This run uses the ASAP7 PDK with modified .lib files. The gates' delay, capacitance and power values were changed, so the results differ from those of the original ASAP7. The other PDK files (.lef, .gds, wire RC) are unchanged.

`config.mk`:
```
export PLATFORM = asap7
export DESIGN_NAME = fm_seq_ctrl
export DESIGN_NICKNAME = d
export VERILOG_FILES = /design/src/rtl/fm_seq_ctrl.sv
export SDC_FILE = /design/constraint.sdc
export NUM_CORES = 1
export LEC_CHECK = 0
export BC_NLDM_LIB_FILES = /design/modified/asap7sc7p5t_AO_RVT_FF_nldm_211120.lib /design/modified/asap7sc7p5t_INVBUF_RVT_FF_nldm_220122.lib /design/modified/asap7sc7p5t_OA_RVT_FF_nldm_211120.lib /design/modified/asap7sc7p5t_SIMPLE_RVT_FF_nldm_211120.lib /design/modified/asap7sc7p5t_SEQ_RVT_FF_nldm_220123.lib
export BUFFER_PORTS_ARGS = -buffer_cell BUFx2_ASAP7_75t_R
export CAP_MARGIN = 20
export CORE_UTILIZATION = 56
export CORNER = BC
export CTS_BUF_LIST = BUFx4_ASAP7_75t_R
export DETAILED_ROUTE_END_ITERATION = 8
export HOLD_SLACK_MARGIN = 12.0
export PLACE_DENSITY = 0.89
export SLEW_MARGIN = 20
export SYNTH_ARGS = -nofsm -noshare
export SYNTH_HDL_FRONTEND = slang
export SYNTH_SLANG_ARGS = --single-unit
export TNS_END_PERCENT = 50
```
`constraint.sdc`:
```
# times in ps, capacitances in fF
create_clock -name clk -period 410 [get_ports clk]
set_input_delay 41 -clock clk [delete_from_list [all_inputs] [get_ports clk]]
set_output_delay 41 -clock clk [all_outputs]
set_load 2 [all_outputs]
```
`src/rtl/fm_seq_ctrl.sv`:
```
// fm_seq_ctrl
// Sequencing controller for a double-banked fragment memory (FM). The write
// side streams base words into the FM fill bank while a mirror counter tracks
// the FM write address; once the fill bank is full and the read side has been
// released, the banks are swapped. The read side serves fragment requests
// against the loaded bank through a one-deep, back-pressured output register.
//
// Ports
//   clk, rst                 clock, synchronous active-high reset
//   s_valid/s_data/s_ready   input word stream (accepted while filling)
//   req_valid/req_idx/
//   req_last/req_ready       fragment requests; req_last releases the bank
//   frag_valid/frag_data/
//   frag_ready               fragment output, one-cycle latency
//   fm_rst_n, fm_wdata,
//   fm_chg_idx, fm_frag_idx  FM control outputs
//   fm_rdata, fm_wait        FM read data (combinational) and wait status
//   underrun, range_err,
//   sync_err                 sticky status flags
//   bank_cnt                 completed swaps, wrapping
//
// Write-side states (derived from the mirror counter, no separate register)
//   state | meaning
//   FILL  | wcnt < last: a word is written every cycle (zero if none offered)
//   SWAP  | wcnt == last and read side free: last word written, banks swap
//   HOLD  | wcnt == last and read side busy: no write, FM waits
module fm_seq_ctrl #(
  parameter int FM_BUFFER_SIZE    = 32,
  parameter int DATA_BITS         = 2,
  parameter int INDICE_LEN        = 6,
  parameter int SIGNED_INDICE_LEN = 7,
  parameter int FRAG_LEN          = 16
) (
  input  logic                         clk,
  input  logic                         rst,
  input  logic                         s_valid,
  input  logic [DATA_BITS-1:0]         s_data,
  output logic                         s_ready,
  input  logic                         req_valid,
  input  logic [SIGNED_INDICE_LEN-1:0] req_idx,
  input  logic                         req_last,
  output logic                         req_ready,
  output logic                         frag_valid,
  output logic [FRAG_LEN-1:0]          frag_data,
  input  logic                         frag_ready,
  output logic                         fm_rst_n,
  output logic [DATA_BITS-1:0]         fm_wdata,
  output logic                         fm_chg_idx,
  output logic [SIGNED_INDICE_LEN-1:0] fm_frag_idx,
  input  logic [FRAG_LEN-1:0]          fm_rdata,
  input  logic                         fm_wait,
  output logic                         underrun,
  output logic                         range_err,
  output logic                         sync_err,
  output logic [7:0]                   bank_cnt
);

  localparam int WCNT_W     = $clog2(FM_BUFFER_SIZE);
  localparam int FRAG_WORDS = FRAG_LEN / DATA_BITS;
  localparam logic [WCNT_W-1:0] WCNT_LAST = WCNT_W'(FM_BUFFER_SIZE - 1);
  localparam logic [INDICE_LEN-1:0] IDX_MAX = INDICE_LEN'(FM_BUFFER_SIZE - 1);
  localparam logic signed [SIGNED_INDICE_LEN-1:0] IDX_MIN =
    SIGNED_INDICE_LEN'(-FRAG_WORDS);

  logic [WCNT_W-1:0]   wcnt_q, wcnt_d;
  logic                rd_loaded_q, rd_loaded_d;
  logic                frag_valid_q, frag_valid_d;
  logic [FRAG_LEN-1:0] frag_data_q, frag_data_d;
  logic                underrun_q, underrun_d;
  logic                range_err_q, range_err_d;
  logic                sync_err_q, sync_err_d;
  logic [7:0]          bank_cnt_q, bank_cnt_d;

  logic full;
  logic rd_ready;
  logic req_acc;
  logic swap;
  logic wr_en;
  logic idx_neg;
  logic idx_oor;

  always_comb begin
    full     = (wcnt_q == WCNT_LAST);
    rd_ready = ~rst & rd_loaded_q & (~frag_valid_q | frag_ready);
    req_acc  = req_valid & rd_ready;
    // A req_last accepted in the same cycle frees the read side immediately,
    // so the swap does not have to wait a cycle in HOLD.
    swap     = ~rst & full & (~rd_loaded_q | (req_acc & req_last));
    wr_en    = ~rst & (~full | swap);
    // Non-negative indices fit in the low INDICE_LEN bits.
    idx_neg  = req_idx[SIGNED_INDICE_LEN-1];
    idx_oor  = idx_neg ? ($signed(req_idx) < IDX_MIN)
                       : (req_idx[INDICE_LEN-1:0] > IDX_MAX);
  end

  always_comb begin
    wcnt_d       = wcnt_q;
    rd_loaded_d  = rd_loaded_q;
    frag_valid_d = frag_valid_q;
    frag_data_d  = frag_data_q;
    underrun_d   = underrun_q;
    range_err_d  = range_err_q;
    sync_err_d   = sync_err_q;
    bank_cnt_d   = bank_cnt_q;

    if (!full) begin
      wcnt_d = wcnt_q + 1'b1;
    end else if (swap) begin
      wcnt_d = '0;
    end

    if (wr_en && !s_valid) begin
      underrun_d = 1'b1;
    end

    if (swap) begin
      rd_loaded_d = 1'b1;
      bank_cnt_d  = bank_cnt_q + 8'd1;
    end else if (req_acc && req_last) begin
      rd_loaded_d = 1'b0;
    end

    // fm_rdata still reflects the old read bank on the swap edge.
    if (req_acc) begin
      frag_valid_d = 1'b1;
      frag_data_d  = idx_oor ? '0 : fm_rdata;
      if (idx_oor) begin
        range_err_d = 1'b1;
      end
    end else if (frag_ready) begin
      frag_valid_d = 1'b0;
    end

    if (fm_wait != (full & ~swap)) begin
      sync_err_d = 1'b1;
    end
  end

  always_ff @(posedge clk) begin
    if (rst) begin
      wcnt_q       <= '0;
      rd_loaded_q  <= 1'b0;
      frag_valid_q <= 1'b0;
      frag_data_q  <= '0;
      underrun_q   <= 1'b0;
      range_err_q  <= 1'b0;
      sync_err_q   <= 1'b0;
      bank_cnt_q   <= '0;
    end else begin
      wcnt_q       <= wcnt_d;
      rd_loaded_q  <= rd_loaded_d;
      frag_valid_q <= frag_valid_d;
      frag_data_q  <= frag_data_d;
      underrun_q   <= underrun_d;
      range_err_q  <= range_err_d;
      sync_err_q   <= sync_err_d;
      bank_cnt_q   <= bank_cnt_d;
    end
  end

  assign s_ready     = wr_en;
  assign req_ready   = rd_ready;
  assign fm_chg_idx  = swap;
  assign fm_rst_n    = ~rst;
  assign fm_wdata    = (wr_en & s_valid) ? s_data : '0;
  assign fm_frag_idx = (~rst & req_valid) ? req_idx : '0;
  assign frag_valid  = frag_valid_q;
  assign frag_data   = frag_data_q;
  assign underrun    = underrun_q;
  assign range_err   = range_err_q;
  assign sync_err    = sync_err_q;
  assign bank_cnt    = bank_cnt_q;

endmodule

```
`asap7_excerpts/config.mk`:
```
# Some lines of asap7/config.mk
# A value set with ?= is a default, which the design's own settings replace.
export DONT_USE_CELLS          = *x1p*_ASAP7* *xp*_ASAP7*
export DONT_USE_CELLS          += SDF* ICG*
export MIN_ROUTING_LAYER       ?= M2
export MIN_CLK_ROUTING_LAYER   ?= M4
export MAX_ROUTING_LAYER       ?= M7
```
`asap7_excerpts/tech.lef`:
```
# Some lines of asap7/lef/asap7_tech_1x_201209.lef
LAYER M2
  TYPE ROUTING ;
  DIRECTION HORIZONTAL ;
  WIDTH 0.018 ;
  PITCH 0.045 0.036 ;
END M2
LAYER M3
  TYPE ROUTING ;
  DIRECTION VERTICAL ;
  PITCH 0.036 ;
  WIDTH 0.018 ;
END M3
LAYER M4
  TYPE ROUTING ;
  DIRECTION HORIZONTAL ;
  PITCH 0.048 ;
  WIDTH 0.024 ;
END M4
LAYER M5
  TYPE ROUTING ;
  DIRECTION VERTICAL ;
  PITCH 0.048 ;
  WIDTH 0.024 ;
END M5
LAYER M6
  TYPE ROUTING ;
  DIRECTION HORIZONTAL ;
  PITCH 0.064 ;
  WIDTH 0.032 ;
END M6
LAYER M7
  TYPE ROUTING ;
  DIRECTION VERTICAL ;
  PITCH 0.064 ;
  WIDTH 0.032 ;
  TYPE ROUTING ;
  DIRECTION VERTICAL ;
END M7
# Some lines of asap7/lef/asap7sc7p5t_28_R_1x_220121a.lef
SITE asap7sc7p5t
  CLASS CORE ;
  SIZE 0.054 BY 0.270 ;
END asap7sc7p5t
```
`asap7_excerpts/setRC.tcl`:
```
# Some lines of asap7/setRC.tcl
# kohm/um and fF/um, for estimates until the routed wires are extracted.
set_layer_rc -layer M2 -resistance 4.62311E-02 -capacitance 1.84542E-01
set_layer_rc -layer M3 -resistance 3.63251E-02 -capacitance 1.53955E-01
set_layer_rc -layer M4 -resistance 2.03083E-02 -capacitance 1.89434E-01
set_layer_rc -layer M5 -resistance 1.93005E-02 -capacitance 1.71593E-01
set_layer_rc -layer M6 -resistance 1.18619E-02 -capacitance 1.76146E-01
set_layer_rc -layer M7 -resistance 1.25311E-02 -capacitance 1.47030E-01
set_wire_rc -signal -resistance 3.23151E-02 -capacitance 1.73323E-01
set_wire_rc -clock -resistance 5.13971E-02 -capacitance 1.44549E-01
```
`asap7_excerpts/modified/cells.lib`:
```
/* modified .lib (not the original values) */
/* Excerpt of the modified library that the flow read. Cells: for some kinds of gate, the type with
   the most total area after synthesis of run 1. It also covers part of the worst setup path after
   synthesis of run 1. Some of that path's arcs have their delay table, with only the index points
   near the path's slews and loads. Further tables are examples, with their first few index points
   only. All files have the units and conditions of the first. Other cells, attributes and tables
   are omitted. */
/* /design/modified/asap7sc7p5t_AO_RVT_FF_nldm_211120.lib (modified) */
library (asap7sc7p5t_AO_RVT_FF_nldm_211120) {
  delay_model : table_lookup;
  capacitive_load_unit (1,ff);
  leakage_power_unit : "1pW";
  time_unit : "1ps";
  voltage_unit : "1V";
  nom_voltage : 0.77;
  lu_table_template (delay_template_7x7_x1) {
    variable_1 : input_net_transition;
    variable_2 : total_output_net_capacitance;
  }
  cell (AOI21x1_ASAP7_75t_R) {
    area : 0.11664;
    leakage_power () {
      value : 71.0975;
    }
    pin (Y) {
      direction : output;
      function : "(!A1 * !B) + (!A2 * !B)";
      timing () {
        related_pin : "A1";
        timing_sense : negative_unate;
        timing_type : combinational;
        cell_fall (delay_template_7x7_x1) {
          index_1 ("20, 40");
          index_2 ("2.88, 5.76");
          values ( \
            "21.8026, 30.2655", \
            "27.8136, 38.5655" \
          );
        }
      }
    }
    pin (A1) {
      direction : input;
      capacitance : 1.05382;
    }
    pin (A2) {
      direction : input;
      capacitance : 0.926304;
    }
    pin (B) {
      direction : input;
      capacitance : 1.05538;
    }
  }
}
/* /design/modified/asap7sc7p5t_INVBUF_RVT_FF_nldm_220122.lib (modified) */
library (asap7sc7p5t_INVBUF_RVT_FF_nldm_211120) {
  lu_table_template (delay_template_7x7_x1) {
    variable_1 : input_net_transition;
    variable_2 : total_output_net_capacitance;
  }
  cell (BUFx2_ASAP7_75t_R) {
    area : 0.0729;
    leakage_power () {
      value : 78.2807;
    }
    pin (Y) {
      direction : output;
      function : "A";
      timing () {
        related_pin : "A";
        timing_sense : positive_unate;
        timing_type : combinational;
        cell_rise (delay_template_7x7_x1) {
          index_1 ("5, 10, 20");
          index_2 ("1.44, 2.88, 5.76");
          values ( \
            "12.448, 14.6914, 18.6695", \
            "13.9437, 16.1814, 20.1619", \
            "16.5945, 18.8182, 22.7886" \
          );
        }
      }
    }
    pin (A) {
      direction : input;
      capacitance : 0.403929;
    }
  }
  cell (INVx1_ASAP7_75t_R) {
    area : 0.04374;
    leakage_power () {
      value : 17.9389;
    }
    pin (Y) {
      direction : output;
      function : "!A";
      timing () {
        related_pin : "A";
        timing_sense : negative_unate;
        timing_type : combinational;
        cell_rise (delay_template_7x7_x1) {
          index_1 ("5, 10");
          index_2 ("0.72, 1.44, 2.88");
          values ( \
            "6.12619, 8.45559, 13.0169", \
            "7.86955, 10.4392, 14.98" \
          );
        }
      }
    }
    pin (A) {
      direction : input;
      capacitance : 0.567484;
    }
  }
}
/* /design/modified/asap7sc7p5t_OA_RVT_FF_nldm_211120.lib (modified) */
library (asap7sc7p5t_OA_RVT_FF_nldm_211120) {
  lu_table_template (delay_template_7x7_x1) {
    variable_1 : input_net_transition;
    variable_2 : total_output_net_capacitance;
  }
  power_lut_template (power_template_7x7_x1) {
    variable_1 : input_transition_time;
    variable_2 : total_output_net_capacitance;
  }
  cell (OA21x2_ASAP7_75t_R) {
    area : 0.10206;
    leakage_power () {
      value : 65.1162;
    }
    pin (Y) {
      direction : output;
      function : "(A1 * B) + (A2 * B)";
      timing () {
        related_pin : "A1";
        timing_sense : positive_unate;
        timing_type : combinational;
        cell_rise (delay_template_7x7_x1) {
          index_1 ("5, 10, 20");
          index_2 ("1.44, 2.88");
          values ( \
            "15.9379, 18.5166", \
            "17.4271, 20.0065", \
            "20.2824, 22.8352" \
          );
        }
      }
      internal_power () {
        related_pin : "B";
        when : "(!A1 * A2)";
        rise_power (power_template_7x7_x1) {
          index_1 ("5, 10, 20");
          index_2 ("1.44, 2.88, 5.76");
          values ( \
            "0.179091, 0.187379, 0.196615", \
            "0.174225, 0.181962, 0.191689", \
            "0.170302, 0.175839, 0.17925" \
          );
        }
      }
    }
    pin (A1) {
      direction : input;
      capacitance : 0.457584;
    }
    pin (A2) {
      direction : input;
      capacitance : 0.479883;
    }
    pin (B) {
      direction : input;
      capacitance : 0.470878;
    }
  }
}
/* /design/modified/asap7sc7p5t_SIMPLE_RVT_FF_nldm_211120.lib (modified) */
library (asap7sc7p5t_SIMPLE_RVT_FF_nldm_250407) {
  lu_table_template (delay_template_7x7) {
    variable_1 : input_net_transition;
    variable_2 : total_output_net_capacitance;
  }
  power_lut_template (power_template_7x7) {
    variable_1 : input_transition_time;
    variable_2 : total_output_net_capacitance;
  }
  cell (AND3x1_ASAP7_75t_R) {
    area : 0.08748;
    cell_leakage_power : 37.3997;
    leakage_power () {
      value : 37.3997;
    }
    pin (Y) {
      direction : output;
      function : "(A * B * C)";
      timing () {
        related_pin : "C";
        timing_sense : positive_unate;
        timing_type : combinational;
        cell_fall (delay_template_7x7) {
          index_1 ("10, 20, 40");
          index_2 ("1.44, 2.88");
          values ( \
            "13.0967, 16.1748", \
            "15.6234, 18.7288", \
            "19.1959, 22.3532" \
          );
        }
      }
      internal_power () {
        related_pin : "C";
        rise_power (power_template_7x7) {
          index_1 ("5, 10, 20");
          index_2 ("0.72, 1.44");
          values ( \
            "0.420065, 0.431472", \
            "0.407679, 0.418963", \
            "0.396186, 0.403569" \
          );
        }
      }
    }
    pin (A) {
      direction : input;
      capacitance : 0.542257;
    }
    pin (B) {
      direction : input;
      capacitance : 0.508331;
    }
    pin (C) {
      direction : input;
      capacitance : 0.535696;
    }
  }
  cell (NAND2x1_ASAP7_75t_R) {
    area : 0.08748;
    cell_leakage_power : 69.3717;
    leakage_power () {
      value : 69.3717;
    }
    pin (Y) {
      direction : output;
      function : "(!A) + (!B)";
      timing () {
        related_pin : "A";
        timing_sense : negative_unate;
        timing_type : combinational;
        cell_rise (delay_template_7x7) {
          index_1 ("5, 10");
          index_2 ("0.72, 1.44, 2.88");
          values ( \
            "8.91818, 11.2208, 15.6967", \
            "10.8031, 13.1194, 17.6258" \
          );
        }
      }
    }
    pin (A) {
      direction : input;
      capacitance : 1.00345;
    }
    pin (B) {
      direction : input;
      capacitance : 1.00491;
    }
  }
  cell (NOR2x1_ASAP7_75t_R) {
    area : 0.08748;
    cell_leakage_power : 38.992;
    leakage_power () {
      value : 38.992;
    }
    pin (Y) {
      direction : output;
      function : "(!A * !B)";
      timing () {
        related_pin : "B";
        timing_sense : negative_unate;
        timing_type : combinational;
        cell_rise (delay_template_7x7) {
          index_1 ("20, 40, 80");
          index_2 ("1.44, 2.88, 5.76");
          values ( \
            "12.6166, 17.3505, 25.2935", \
            "16.0121, 22.1933, 31.8955", \
            "20.4891, 28.6492, 41.385" \
          );
        }
      }
    }
    pin (A) {
      direction : input;
      capacitance : 0.860658;
    }
    pin (B) {
      direction : input;
      capacitance : 0.87231;
    }
  }
  cell (OR2x2_ASAP7_75t_R) {
    area : 0.08748;
    cell_leakage_power : 105.731;
    leakage_power () {
      value : 105.731;
    }
    pin (Y) {
      direction : output;
      function : "(A) + (B)";
    }
    pin (A) {
      direction : input;
      capacitance : 0.510966;
    }
    pin (B) {
      direction : input;
      capacitance : 0.509117;
    }
  }
  cell (OR4x2_ASAP7_75t_R) {
    area : 0.11664;
    pin (Y) {
      direction : output;
      function : "(A) + (B) + (C) + (D)";
      timing () {
        related_pin : "C";
        timing_sense : positive_unate;
        timing_type : combinational;
        cell_fall (delay_template_7x7) {
          index_1 ("20, 40, 80");
          index_2 ("2.88, 5.76");
          values ( \
            "40.0104, 45.675", \
            "43.6647, 49.3385", \
            "49.5623, 55.4329" \
          );
        }
      }
    }
    pin (A) {
      direction : input;
      capacitance : 0.584688;
    }
    pin (B) {
      direction : input;
      capacitance : 0.546433;
    }
    pin (C) {
      direction : input;
      capacitance : 0.544398;
    }
    pin (D) {
      direction : input;
      capacitance : 0.560446;
    }
  }
  cell (XOR2x2_ASAP7_75t_R) {
    area : 0.16038;
    cell_leakage_power : 80.4372;
    leakage_power () {
      value : 80.4372;
    }
    pin (Y) {
      direction : output;
      function : "(A * !B) + (!A * B)";
      timing () {
        related_pin : "A";
        timing_sense : non_unate;
        timing_type : combinational;
        cell_rise (delay_template_7x7) {
          index_1 ("5, 10");
          index_2 ("1.44, 2.88, 5.76");
          values ( \
            "19.4808, 21.6611, 25.3725", \
            "20.7183, 22.902, 26.6127" \
          );
        }
      }
    }
    pin (A) {
      direction : input;
      capacitance : 0.85641;
    }
    pin (B) {
      direction : input;
      capacitance : 0.930296;
    }
  }
}
/* /design/modified/asap7sc7p5t_SEQ_RVT_FF_nldm_220123.lib (modified) */
library (asap7sc7p5t_SEQ_RVT_FF_nldm_220123) {
  lu_table_template (delay_template_7x7) {
    variable_1 : input_net_transition;
    variable_2 : total_output_net_capacitance;
  }
  power_lut_template (passive_power_template_7x1) {
    variable_1 : input_transition_time;
  }
  cell (DFFHQNx1_ASAP7_75t_R) {
    area : 0.2916;
    leakage_power () {
      value : 153.712;
    }
    pin (QN) {
      direction : output;
      function : "IQN";
      timing () {
        related_pin : "CLK";
        timing_sense : non_unate;
        timing_type : rising_edge;
        cell_fall (delay_template_7x7) {
          index_1 ("5, 10");
          index_2 ("2.88, 5.76, 11.52");
          values ( \
            "40.3185, 48.9127, 63.247", \
            "41.8021, 50.3954, 64.7154" \
          );
        }
      }
    }
    pin (CLK) {
      direction : input;
      capacitance : 0.417608;
      internal_power () {
        when : "(!D * !QN)";
        fall_power (passive_power_template_7x1) {
          index_1 ("5, 10, 20");
          values ( \
            "1.1241, 1.11503, 1.10696" \
          );
        }
      }
    }
    pin (D) {
      direction : input;
      capacitance : 0.49708;
    }
    ff (IQN,IQNN) {
      clocked_on : "CLK";
      next_state : "!D";
    }
  }
}
```
# results with the modified .lib
* Cells and area after synthesis of run 1, for the excerpt's cell types
** Instances and area
- DFFHQNx1 :: count 34, total area 9.914 um2
- AND3x1 :: count 28, total area 2.449 um2
- OA21x2 :: count 24, total area 2.449 um2
- NOR2x1 :: count 23, total area 2.012 um2
- INVx1 :: count 30, total area 1.312 um2
- BUFx2 :: count 14, total area 1.021 um2
- AOI21x1 :: count 5, total area 0.583 um2
- OR2x2 :: count 5, total area 0.437 um2
- OR4x2 :: count 3, total area 0.350 um2
- NAND2x1 :: count 3, total area 0.262 um2
- XOR2x2 :: count 1, total area 0.160 um2
- types not in the excerpt (16) :: count 33, total area 3.835 um2
- all cells :: count 203, total area 24.786 um2

* Worst setup path after synthesis of run 1, arc by arc
Ideal clock, no wire load.
** Launch
- Path kind :: reg2out
- Launch clock arrival :: 0.0 ps
** Arcs
- DFFHQNx1 :: pins CLK to QN, edges rise to fall, input transition 0.0 ps, load capacitance 3.03 fF, arc delay 39.3 ps, arrival at the output 39.3 ps
- OR4x2 :: pins C to Y, edges fall to fall, input transition 24.7 ps, load capacitance 4.83 fF, arc delay 44.7 ps, arrival at the output 84.0 ps
- NOR2x1 :: pins B to Y, edges fall to rise, input transition 22.7 ps, load capacitance 3.51 fF, arc delay 19.8 ps, arrival at the output 103.8 ps
- AOI21x1 :: pins A1 to Y, edges rise to fall, input transition 27.9 ps, load capacitance 3.05 fF, arc delay 24.7 ps, arrival at the output 128.5 ps
- AND3x1 :: pins C to Y, edges fall to fall, input transition 32.3 ps, load capacitance 2.00 fF, arc delay 19.0 ps, arrival at the output 147.6 ps
** At the end point
- Data arrival time :: 147.6 ps
- Data required time :: 369.0 ps
- Slack :: 221.4 ps

# results with the modified .lib
==> results of run 1 <==
cell usage after synthesis (all sizes together):
library cell,instances
INV,31
AO21,1
OAI21,6
OR3,5
OR5,2
XOR2,1
AOI21,5
DFFHQN,34
OA21,24
NOR2,23
AND3,28
OAI22,1
NAND2,3
OR4,6
AOI211,1
NOR3,1
OA31,2
OA211,4
AND2,2
OR2,6
AND4,1
BUF,16
stage by stage:
stage          power, mW  hold slack (ps)  instances  instance area (µm²)
3_5_place_dp       0.226             33.4        307                 30.2
5_1_grt            0.309             20.7        315                 30.9
4_1_cts            0.304             20.3        315                 30.9
6_report           0.303             20.7        315                 30.9
3_3_place_gp       0.226             33.4        307                 30.2
2_1_floorplan      0.215             31.5        203                 24.8
logic make-up after synthesis:
logic type                count (synthesis)  share of synthesized area, %
buffers and inverters                    47                          10.6
and+or+nand+nor                          77                          28.4
xor gates and xnor gates                  1                         0.647
AOI/OAI and AO/OA                        44                          20.4
DFF                                      34                          40.0
routing by layer:
metal | vias up | GRT usage [%]
M1 | 793 | -
M2 | 963 | 15.1
M3 | 130 | 13.9
M4 | 45 | 4.35
M5 | 0 | 5.76
M6 | 0 | 0
M7 | - | 0
layout make-up:
| type | count | area, µm² | share of cell area [%] |
|---|---|---|---|
| clock buffers | 5 | 0.510 | 1.65 |
| clock inverters | 3 | 0.190 | 0.614 |
| inverters | 31 | 1.37 | 4.44 |
| multi-input cells | 122 | 12.2 | 39.7 |
| flip-flops and latches | 34 | 9.91 | 32.1 |
| well taps | 48 | 1.40 | 4.53 |
| repair buffers | 72 | 5.25 | 17.0 |
path summary, 6_finish.rpt:
path	slack [ps]	to	cells past startpoint	from
max	166	fm_wdata[1]	5	wcnt_q[0]
min reg2reg	34	underrun	1	underrun
max reg2reg	221	frag_data[12]	4	frag_valid
min	21	underrun	2	rst
worst max-delay path, stage by stage, from the launching register on:
cell and delay [ps]:
DFFHQNx1 44, OR4x2 47, NOR2x1 23, AOI21x1 21, AND3x1 15, BUFx2 14
power by group:
part / total [mW] / switching [mW] / internal, mW
Clock: 0.0834 / 0.0373 / 0.0461
Combinational: 0.0240 / 0.00957 / 0.0144
Sequential: 0.196 / 0.00116 / 0.195
sequential cells by signal, summed over array words and instances, names as in the netlist:
| name | count |
|---|---|
| frag_data | 16 |
| bank_cnt | 8 |
| wcnt_q | 5 |
| frag_valid | 1 |
| range_err | 1 |
| rd_loaded_q | 1 |
| sync_err | 1 |
| underrun | 1 |
==> key figures, run 1 <==
Status
  • Outcome: completed

CTS
  • Num CTS Buffers: 5
  • CTS Hold Bufs: 0
  • CTS resizes: 0
  • CTS root buf: BUFx4
  • TritonCTS clock tree: built
  • Buffer depth of the longest clock path: 2
  • Post-CTS Setup Inserts: 0
  • H-tree depth: 2
  • Clk sink count: 34
  • Clk slew on worst S/H paths: 14 ps
  • Clock latency on the worst-skew pair: 38 ps

Setup path
  • Critical path endpoint category: output port
  • Worst EP required: 369 ps
  • Crit path max fanout: 8
  • Crit start category: register
  • Worst Path Arrival: 203 ps
  • WS Path Type: reg -> out

Global route
  • GRT overflow: 0
  • Vias in the first global route: 1842
  • Gr usage total: 7.87%
  • Maximum number of pins on one net before global-route repair: 38
  • Global-route wire length before repair: 761 µm

Routing
  • Post-DR vias/cell: 6.13
  • DR iter-0 viols: 40
  • M4 wire len: 52 µm
  • Routed M3 length: 203 µm
  • Top Layer Used: M5
  • Drt total wl: 463 µm
  • Number of remaining DRC errors: 0
  • M2 WL: 170 µm
  • Routed Antenna Nets: 0
  • WL per Instance: 1.47 µm
  • Vias: 1931
  • TritonRoute pass-1 iters: 4

Worst hold path
  • Hold/Removal Path Class: in -> reg

STA
  • Max Fclk: 4090 MHz
  • Slew Viols, Final: 0
  • Fin Setup TNS: 0 ps
  • Setup Skew: 1.62 ps
  • Worst-Margin Slew: 149 ps
  • Worst setup margin: 166 ps
  • Unrepaired setup endpoints after global routing: no
  • Max-slew headroom: 53.3%
  • # setup viols final: 0
  • Period minus WS final: 244 ps
  • Period utilization: 59.6%
  • Final Hold Vio Count: 0

Power
  • Worst vdd ir: 1.95 mV
  • Pleak: 16.1 nW
  • Power per Cell Area: 9820 mW/mm²

Place
  • Port bufs: 72
  • Post-DP HPWL: 348 µm
  • RD Place Congestion: 0.512
  • Dpl ws: 195 ps

Synth
  • Synth top area share: 40.0%
  • Area leader, netlist: DFFHQNx1
  • Yosys cell types: 27
  • Yosys warnings: 1
  • Synthesized area: 24.8 µm²
  • Post-Syn Area per Cell: 0.122 µm²
  • Most area-consuming cells after synthesis: DFFHQNx1 40%, AND3x1 9.9%, OA21x2 9.9%, NOR2x1 8.1%, INVx1 5.3%
  • Sequential element share of the synthesized area: 40.0%
  • Synth Register Bits: 34
  • Post-Syn Instances: 203
  • Post-Syn Nets: 235

Floorplanning
  • Die height: 8.65 µm
  • Initial Utilization: 58.1%
  • IO Pins: 73
  • Die ar.: 74.9 µm²
  • FP Rows: 24
  • Die width: 8.65 µm
  • Core box area: 42.7 µm²

Layout
  • Fill cell count: 250
  • Commonest non-fill, non-tap cell in the layout: BUFx2
  • Syn-to-layout area delta: 24.6%
  • Most frequent cells in the layout: 72 x BUFx2, 34 x DFFHQNx1, 30 x INVx1
  • Fraction of layout cells with a size suffix above 1: 46.1%
  • Final core occ: 72.3%
  • Number of inserted diodes: 0
  • Final #Nets: 298

Flow run
  • Max-cap violations: 0
(Power assumes the default switching activity.)
==> inputs of run 2 (changes only) <==
--- a/config.mk
+++ b/config.mk
@@ -8,12 +8,12 @@
 export BC_NLDM_LIB_FILES = /design/modified/asap7sc7p5t_AO_RVT_FF_nldm_211120.lib /design/modified/asap7sc7p5t_INVBUF_RVT_FF_nldm_220122.lib /design/modified/asap7sc7p5t_OA_RVT_FF_nldm_211120.lib /design/modified/asap7sc7p5t_SIMPLE_RVT_FF_nldm_211120.lib /design/modified/asap7sc7p5t_SEQ_RVT_FF_nldm_220123.lib
 export BUFFER_PORTS_ARGS = -buffer_cell BUFx2_ASAP7_75t_R
 export CAP_MARGIN = 20
-export CORE_UTILIZATION = 56
+export CORE_UTILIZATION = 52
 export CORNER = BC
 export CTS_BUF_LIST = BUFx4_ASAP7_75t_R
 export DETAILED_ROUTE_END_ITERATION = 8
 export HOLD_SLACK_MARGIN = 12.0
-export PLACE_DENSITY = 0.89
+export PLACE_DENSITY = 0.84
 export SLEW_MARGIN = 20
 export SYNTH_ARGS = -nofsm -noshare
 export SYNTH_HDL_FRONTEND = slang
==> constraint.sdc (replaced) <==
# times in ps, capacitances in fF
create_clock -name clk -period 253 [get_ports clk]
set_input_delay 25.3 -clock clk [delete_from_list [all_inputs] [get_ports clk]]
set_output_delay 25.3 -clock clk [all_outputs]
set_load 2 [all_outputs]
# results with the modified .lib
==> run 2 against run 1 <==
Compared with the run above: total power grew 65%; count of clock-buffer cells in the layout unchanged; sequential power is 62% higher; sequential share of layout area down 1.6 points; routed wire length up 9.1%; setup slack got worse by 140 ps; register-to-register slack worse by 150 ps; global-route usage grew 0.30 points; via count rose by 4.2%; die area grew 5.9%; final cell count is 7.3% higher.
==> key figures, run 2 (synthesis gave the netlist of run 1 again) <==
Status
  • Outcome: completed

Global route
  • Vias in the first global route: 1970
  • Maximum number of pins on one net before global-route repair: 38
  • GRT overflow: 0
  • Gr usage total: 8.17%
  • Global-route wire length before repair: 823 µm

STA
  • Max Fclk: 4410 MHz
  • Unrepaired setup endpoints after global routing: no
  • Worst-Margin Slew: 94.8 ps
  • Fin Setup TNS: 0 ps
  • Max-slew headroom: 70.4%
  • Final Hold Vio Count: 0
  • Slew Viols, Final: 0
  • Period utilization: 89.6%
  • Period minus WS final: 227 ps
  • # setup viols final: 0
  • Setup Skew: 1.87 ps

Setup path
  • Worst EP required: 228 ps
  • Critical path endpoint category: output port
  • Crit path max fanout: 8
  • Reg2Reg Depth: 4
  • Worst R2R Start: wcnt_q[0]
  • Worst R2R End: bank_cnt[3]
  • WS Path Type: reg -> out
  • Flop2flop setup slack: 73 ps
  • Worst Path Arrival: 201 ps
  • Crit start category: register

CTS
  • Post-CTS Setup Inserts: 0
  • Clk sink count: 34
  • Clock latency on the worst-skew pair: 38 ps
  • Clk slew on worst S/H paths: 14 ps
  • TritonCTS clock tree: built
  • H-tree depth: 2
  • CTS root buf: BUFx4
  • Num CTS Buffers: 5
  • Buffer depth of the longest clock path: 2
  • CTS resizes: 0

Floorplanning
  • Die height: 8.90 µm
  • Die width: 8.90 µm
  • Die ar.: 79.3 µm²
  • Initial Utilization: 53.5%
  • IO Pins: 73
  • Core box area: 46.3 µm²
  • FP Rows: 25

Routing
  • Drt total wl: 505 µm
  • Number of remaining DRC errors: 0
  • DR iter-0 viols: 51
  • TritonRoute pass-1 iters: 2
  • WL per Instance: 1.49 µm
  • Routed Antenna Nets: 0
  • Post-DR vias/cell: 5.95
  • Vias: 2012

Layout
  • Max FFs per register: 16
  • Most frequent cells in the layout: 92 x BUFx2, 34 x DFFHQNx1, 30 x INVx1
  • Number of inserted diodes: 0
  • Final Cell Area: 32.5 µm²
  • Final #Nets: 319
  • Fraction of layout cells with a size suffix above 1: 50.0%
  • Commonest non-fill, non-tap cell in the layout: BUFx2
  • Syn-to-layout area delta: 31.1%

Power
  • Pleak: 17.0 nW
  • Pwr Total: 0.501 mW
  • Power per Cell Area: 15400 mW/mm²
  • Worst vdd ir: 3.99 mV

Worst hold path
  • Hold path depth: 4
  • Hold Startpoint: fm_wait
  • Hold/Removal Path Class: in -> reg
  • Worst hold endpoint: sync_err

Place
  • Post-DP HPWL: 353 µm
  • RD Place Congestion: 0.525
  • Area after DPL: 30.3 µm²
  • Port bufs: 72

Flow run
  • Max-cap violations: 0
## run 2: cell count changes in the layout (fill, tap and decap cells not counted)
cell   change
BUFx2     +20
BUFx3      +1
## run 2: worst max-delay path, stage by stage (launching register included)
cell and delay (ps):
DFFHQNx1 44, OR4x2 47, NOR2x1 22, AOI21x1 21
AND3x1 15, BUFx2 14
## run 2: cell type report
type	count	area (µm²)
fill	255	13.8
multi-input combinational	122	12.2
sequential	34	9.91
timing repair buffer	93	6.79
tap	50	1.46
inverter	31	1.37
clock buffer	5	0.510
clock inverter	3	0.190
## run 2: how the worst max path moves through the flow
stage | startpoint | to | slack, ps | cells past startpoint
after floorplan | wcnt_q[0] | bank_cnt[4] | 71 | 5
after global placement | wcnt_q[0] | bank_cnt[3] | 72 | 4
after detailed placement | wcnt_q[0] | fm_wdata[1] | 70 | 5
after CTS | wcnt_q[0] | fm_wdata[1] | 27 | 5
after global routing | wcnt_q[0] | fm_wdata[0] | 16 | 5
final | wcnt_q[0] | fm_wdata[0] | 26 | 5
## run 2: per-stage QoR
stage | setup slack, ps | cells | utilization, % | hold slack (ps)
after detailed placement | 70.1 | 310 | 65.5 | 32.8
after floorplan | 70.7 | 203 | - | 31.5
after global routing | 16.5 | 338 | 70.2 | 16.8
after global placement | 72.2 | 310 | 65.5 | 32.8
final | 26.3 | 338 | 70.2 | 17.5
after CTS | 27.1 | 338 | 70.2 | 17.2
## run 2: where the power goes
group          internal [mW]  leakage, nW  switching (mW)
registers              0.315         5.69         0.00181
logic                 0.0311         10.9          0.0173
clock network         0.0747        0.405          0.0611
total                  0.421         17.0          0.0802
## run 2: metal layers
| metal | global-route usage (%) | routed length (µm) |
|---|---|---|
| M5 | 4.73 | 38 |
| M6 | 0 | 0 |
| M7 | 0 | 0 |
| M2 | 15.5 | 181 |
| M4 | 4.35 | 54 |
| M3 | 15.6 | 230 |
## run 2: repair_timing
item                                    CTS  global route
hold buffers                             20             0
endpoints found under the hold margin    20             0
endpoints found under the setup margin    0             0
==> inputs of run 3 (changes only) <==
--- a/config.mk
+++ b/config.mk
@@ -8,12 +8,12 @@
 export BC_NLDM_LIB_FILES = /design/modified/asap7sc7p5t_AO_RVT_FF_nldm_211120.lib /design/modified/asap7sc7p5t_INVBUF_RVT_FF_nldm_220122.lib /design/modified/asap7sc7p5t_OA_RVT_FF_nldm_211120.lib /design/modified/asap7sc7p5t_SIMPLE_RVT_FF_nldm_211120.lib /design/modified/asap7sc7p5t_SEQ_RVT_FF_nldm_220123.lib
 export BUFFER_PORTS_ARGS = -buffer_cell BUFx2_ASAP7_75t_R
 export CAP_MARGIN = 20
-export CORE_UTILIZATION = 52
+export CORE_UTILIZATION = 50
 export CORNER = BC
-export CTS_BUF_LIST = BUFx4_ASAP7_75t_R
+export CTS_BUF_LIST = BUFx16f_ASAP7_75t_R
 export DETAILED_ROUTE_END_ITERATION = 8
 export HOLD_SLACK_MARGIN = 12.0
-export PLACE_DENSITY = 0.84
+export PLACE_DENSITY = 0.81
 export SLEW_MARGIN = 20
 export SYNTH_ARGS = -nofsm -noshare
 export SYNTH_HDL_FRONTEND = slang
# results with the modified .lib
==> run 3 against run 2 <==
Compared with the run above: cell area fell by 1.4%; final cell count fell by 6.2%; total power rose by 39%; critical path depth did not move; sequential share of layout area rose by 0.44 points; first-iteration DRC count fell by 39%; register-to-register slack got worse by 2 ps; worst hold slack improved by 0.46 ps; fmax rose by 6.0%; core utilization fell by 2.1 points; clock power rose by 150%.
==> key figures, run 3 (synthesis gave the netlist of run 1 again) <==
CTS
  • Clk sink count: 34
  • Clk slew on worst S/H paths: 7 ps
  • Buffer depth of the longest clock path: 2
  • H-tree depth: 2
  • CTS root buf: BUFx16f
  • Num CTS Buffers: 5
  • TritonCTS clock tree: built
  • CTS resizes: 0
  • CTS Hold Bufs: 0
  • Post-CTS Setup Inserts: 0
  • Clock latency on the worst-skew pair: 28 ps

Layout
  • Final core occ: 68.1%
  • Final Cell Area: 32.0 µm²
  • Commonest non-fill, non-tap cell in the layout: BUFx2
  • Fraction of layout cells with a size suffix above 1: 45.3%
  • Fill cell count: 268
  • Syn-to-layout area delta: 29.2%
  • Max FFs per register: 16
  • Most frequent cells in the layout: 72 x BUFx2, 34 x DFFHQNx1, 32 x INVx1
  • Final cell count without fillers: 317
  • Final #Nets: 299
  • Number of inserted diodes: 0

Routing
  • Post-DR vias/cell: 6.12
  • TritonRoute pass-1 iters: 2
  • Vias: 1939
  • WL per Instance: 1.52 µm
  • Routed Antenna Nets: 0
  • Number of remaining DRC errors: 0
  • Drt total wl: 483 µm
  • DR iter-0 viols: 31

Floorplanning
  • Initial Utilization: 52.7%
  • Die width: 9.04 µm
  • Die height: 9.04 µm
  • Die ar.: 81.7 µm²
  • FP Rows: 25
  • IO Pins: 73
  • Core box area: 47.0 µm²

Setup path
  • Worst Path Arrival: 189 ps
  • Slowest CP cell: OR4x2
  • Worst EP required: 228 ps
  • CP Cell Sequence: OR4x2 > NOR2x1 > AOI21x1 > AND3x1 > BUFx2
  • CP max stage delay: 47 ps
  • Critical path endpoint category: output port
  • Crit start category: register
  • Reg2Reg Depth: 4
  • Crit path max fanout: 8
  • WS Path Type: reg -> out

STA
  • Max Fclk: 4680 MHz
  • Period utilization: 84.5%
  • Slew Viols, Final: 0
  • Fin Setup TNS: 0 ps
  • Period minus WS final: 214 ps
  • Worst-Margin Slew: 99.7 ps
  • Max-slew headroom: 68.9%
  • Final Hold Vio Count: 0
  • Unrepaired setup endpoints after global routing: no
  • Setup Skew: 1.67 ps
  • Hold WS: 17.9 ps
  • # setup viols final: 0
  • Worst setup margin: 39.1 ps

Place
  • Placed insts: 310
  • Area after DPL: 30.3 µm²
  • RD Place Congestion: 0.508
  • Post-DP HPWL: 358 µm
  • Port bufs: 72
  • Dpl ws: 69.9 ps

Worst hold path
  • Hold/Removal Path Class: in -> reg
  • Hold path depth: 2

Power
  • Worst vdd ir: 7.97 mV
  • Pwr Total: 0.695 mW
  • Pleak: 17.3 nW
  • Power per Cell Area: 21700 mW/mm²

Global route
  • Global-route wire length before repair: 796 µm
  • Gr usage total: 7.89%
  • GRT overflow: 0
  • Vias in the first global route: 1880
  • Maximum number of pins on one net before global-route repair: 38

Status
  • Outcome: completed

Flow run
  • Max-cap violations: 0
## run 3: changes by cell type in the layout (fill, tap and decap cells not counted)
cell / change
INVx3: -1
INVx1: +2
BUFx2: -20
BUFx4: -5
INVx2: -2
BUFx16f: +5
## run 3: report_power, final
part / switching, mW / internal (mW)
sequential: 0.00185 / 0.320
clock: 0.0688 / 0.266
combinational: 0.0156 / 0.0233
total: 0.0863 / 0.609
## run 3: worst paths after layout
check | start | end | slack, ps
min | rst | underrun | 18
min reg2reg | underrun | underrun | 33
max | wcnt_q[0] | fm_wdata[1] | 39
max reg2reg | wcnt_q[0] | bank_cnt[3] | 71
## run 3: cell type report
class / instances / area [µm²] / share of cell area, %
flip-flops and latches: 34 / 9.91 / 31.0
clock buffers: 5 / 1.60 / 5.01
inverters: 31 / 1.37 / 4.28
well taps: 50 / 1.46 / 4.55
clock inverters: 2 / 0.0875 / 0.273
repair buffers: 73 / 5.34 / 16.7
multi-input cells: 122 / 12.2 / 38.3
## run 3: critical path: cells and delay by family (launching register included)
family	cells	cell delay (ps)
simple gates	3	83
flops	1	42
compound gates	1	20
buf+inv	1	14
## run 3: routing by layer
metal / routed length, µm / GRT usage (%) / share of wire, % / vias to the layer above
M1: - / - / - / 794
M2: 172 / 15.9 / 36 / 981
M3: 224 / 14.4 / 46 / 119
M4: 52 / 4.01 / 11 / 45
M5: 34 / 4.80 / 7.0 / 0
M6: 0 / 0 / 0 / 0
M7: 0 / 0 / 0 / -
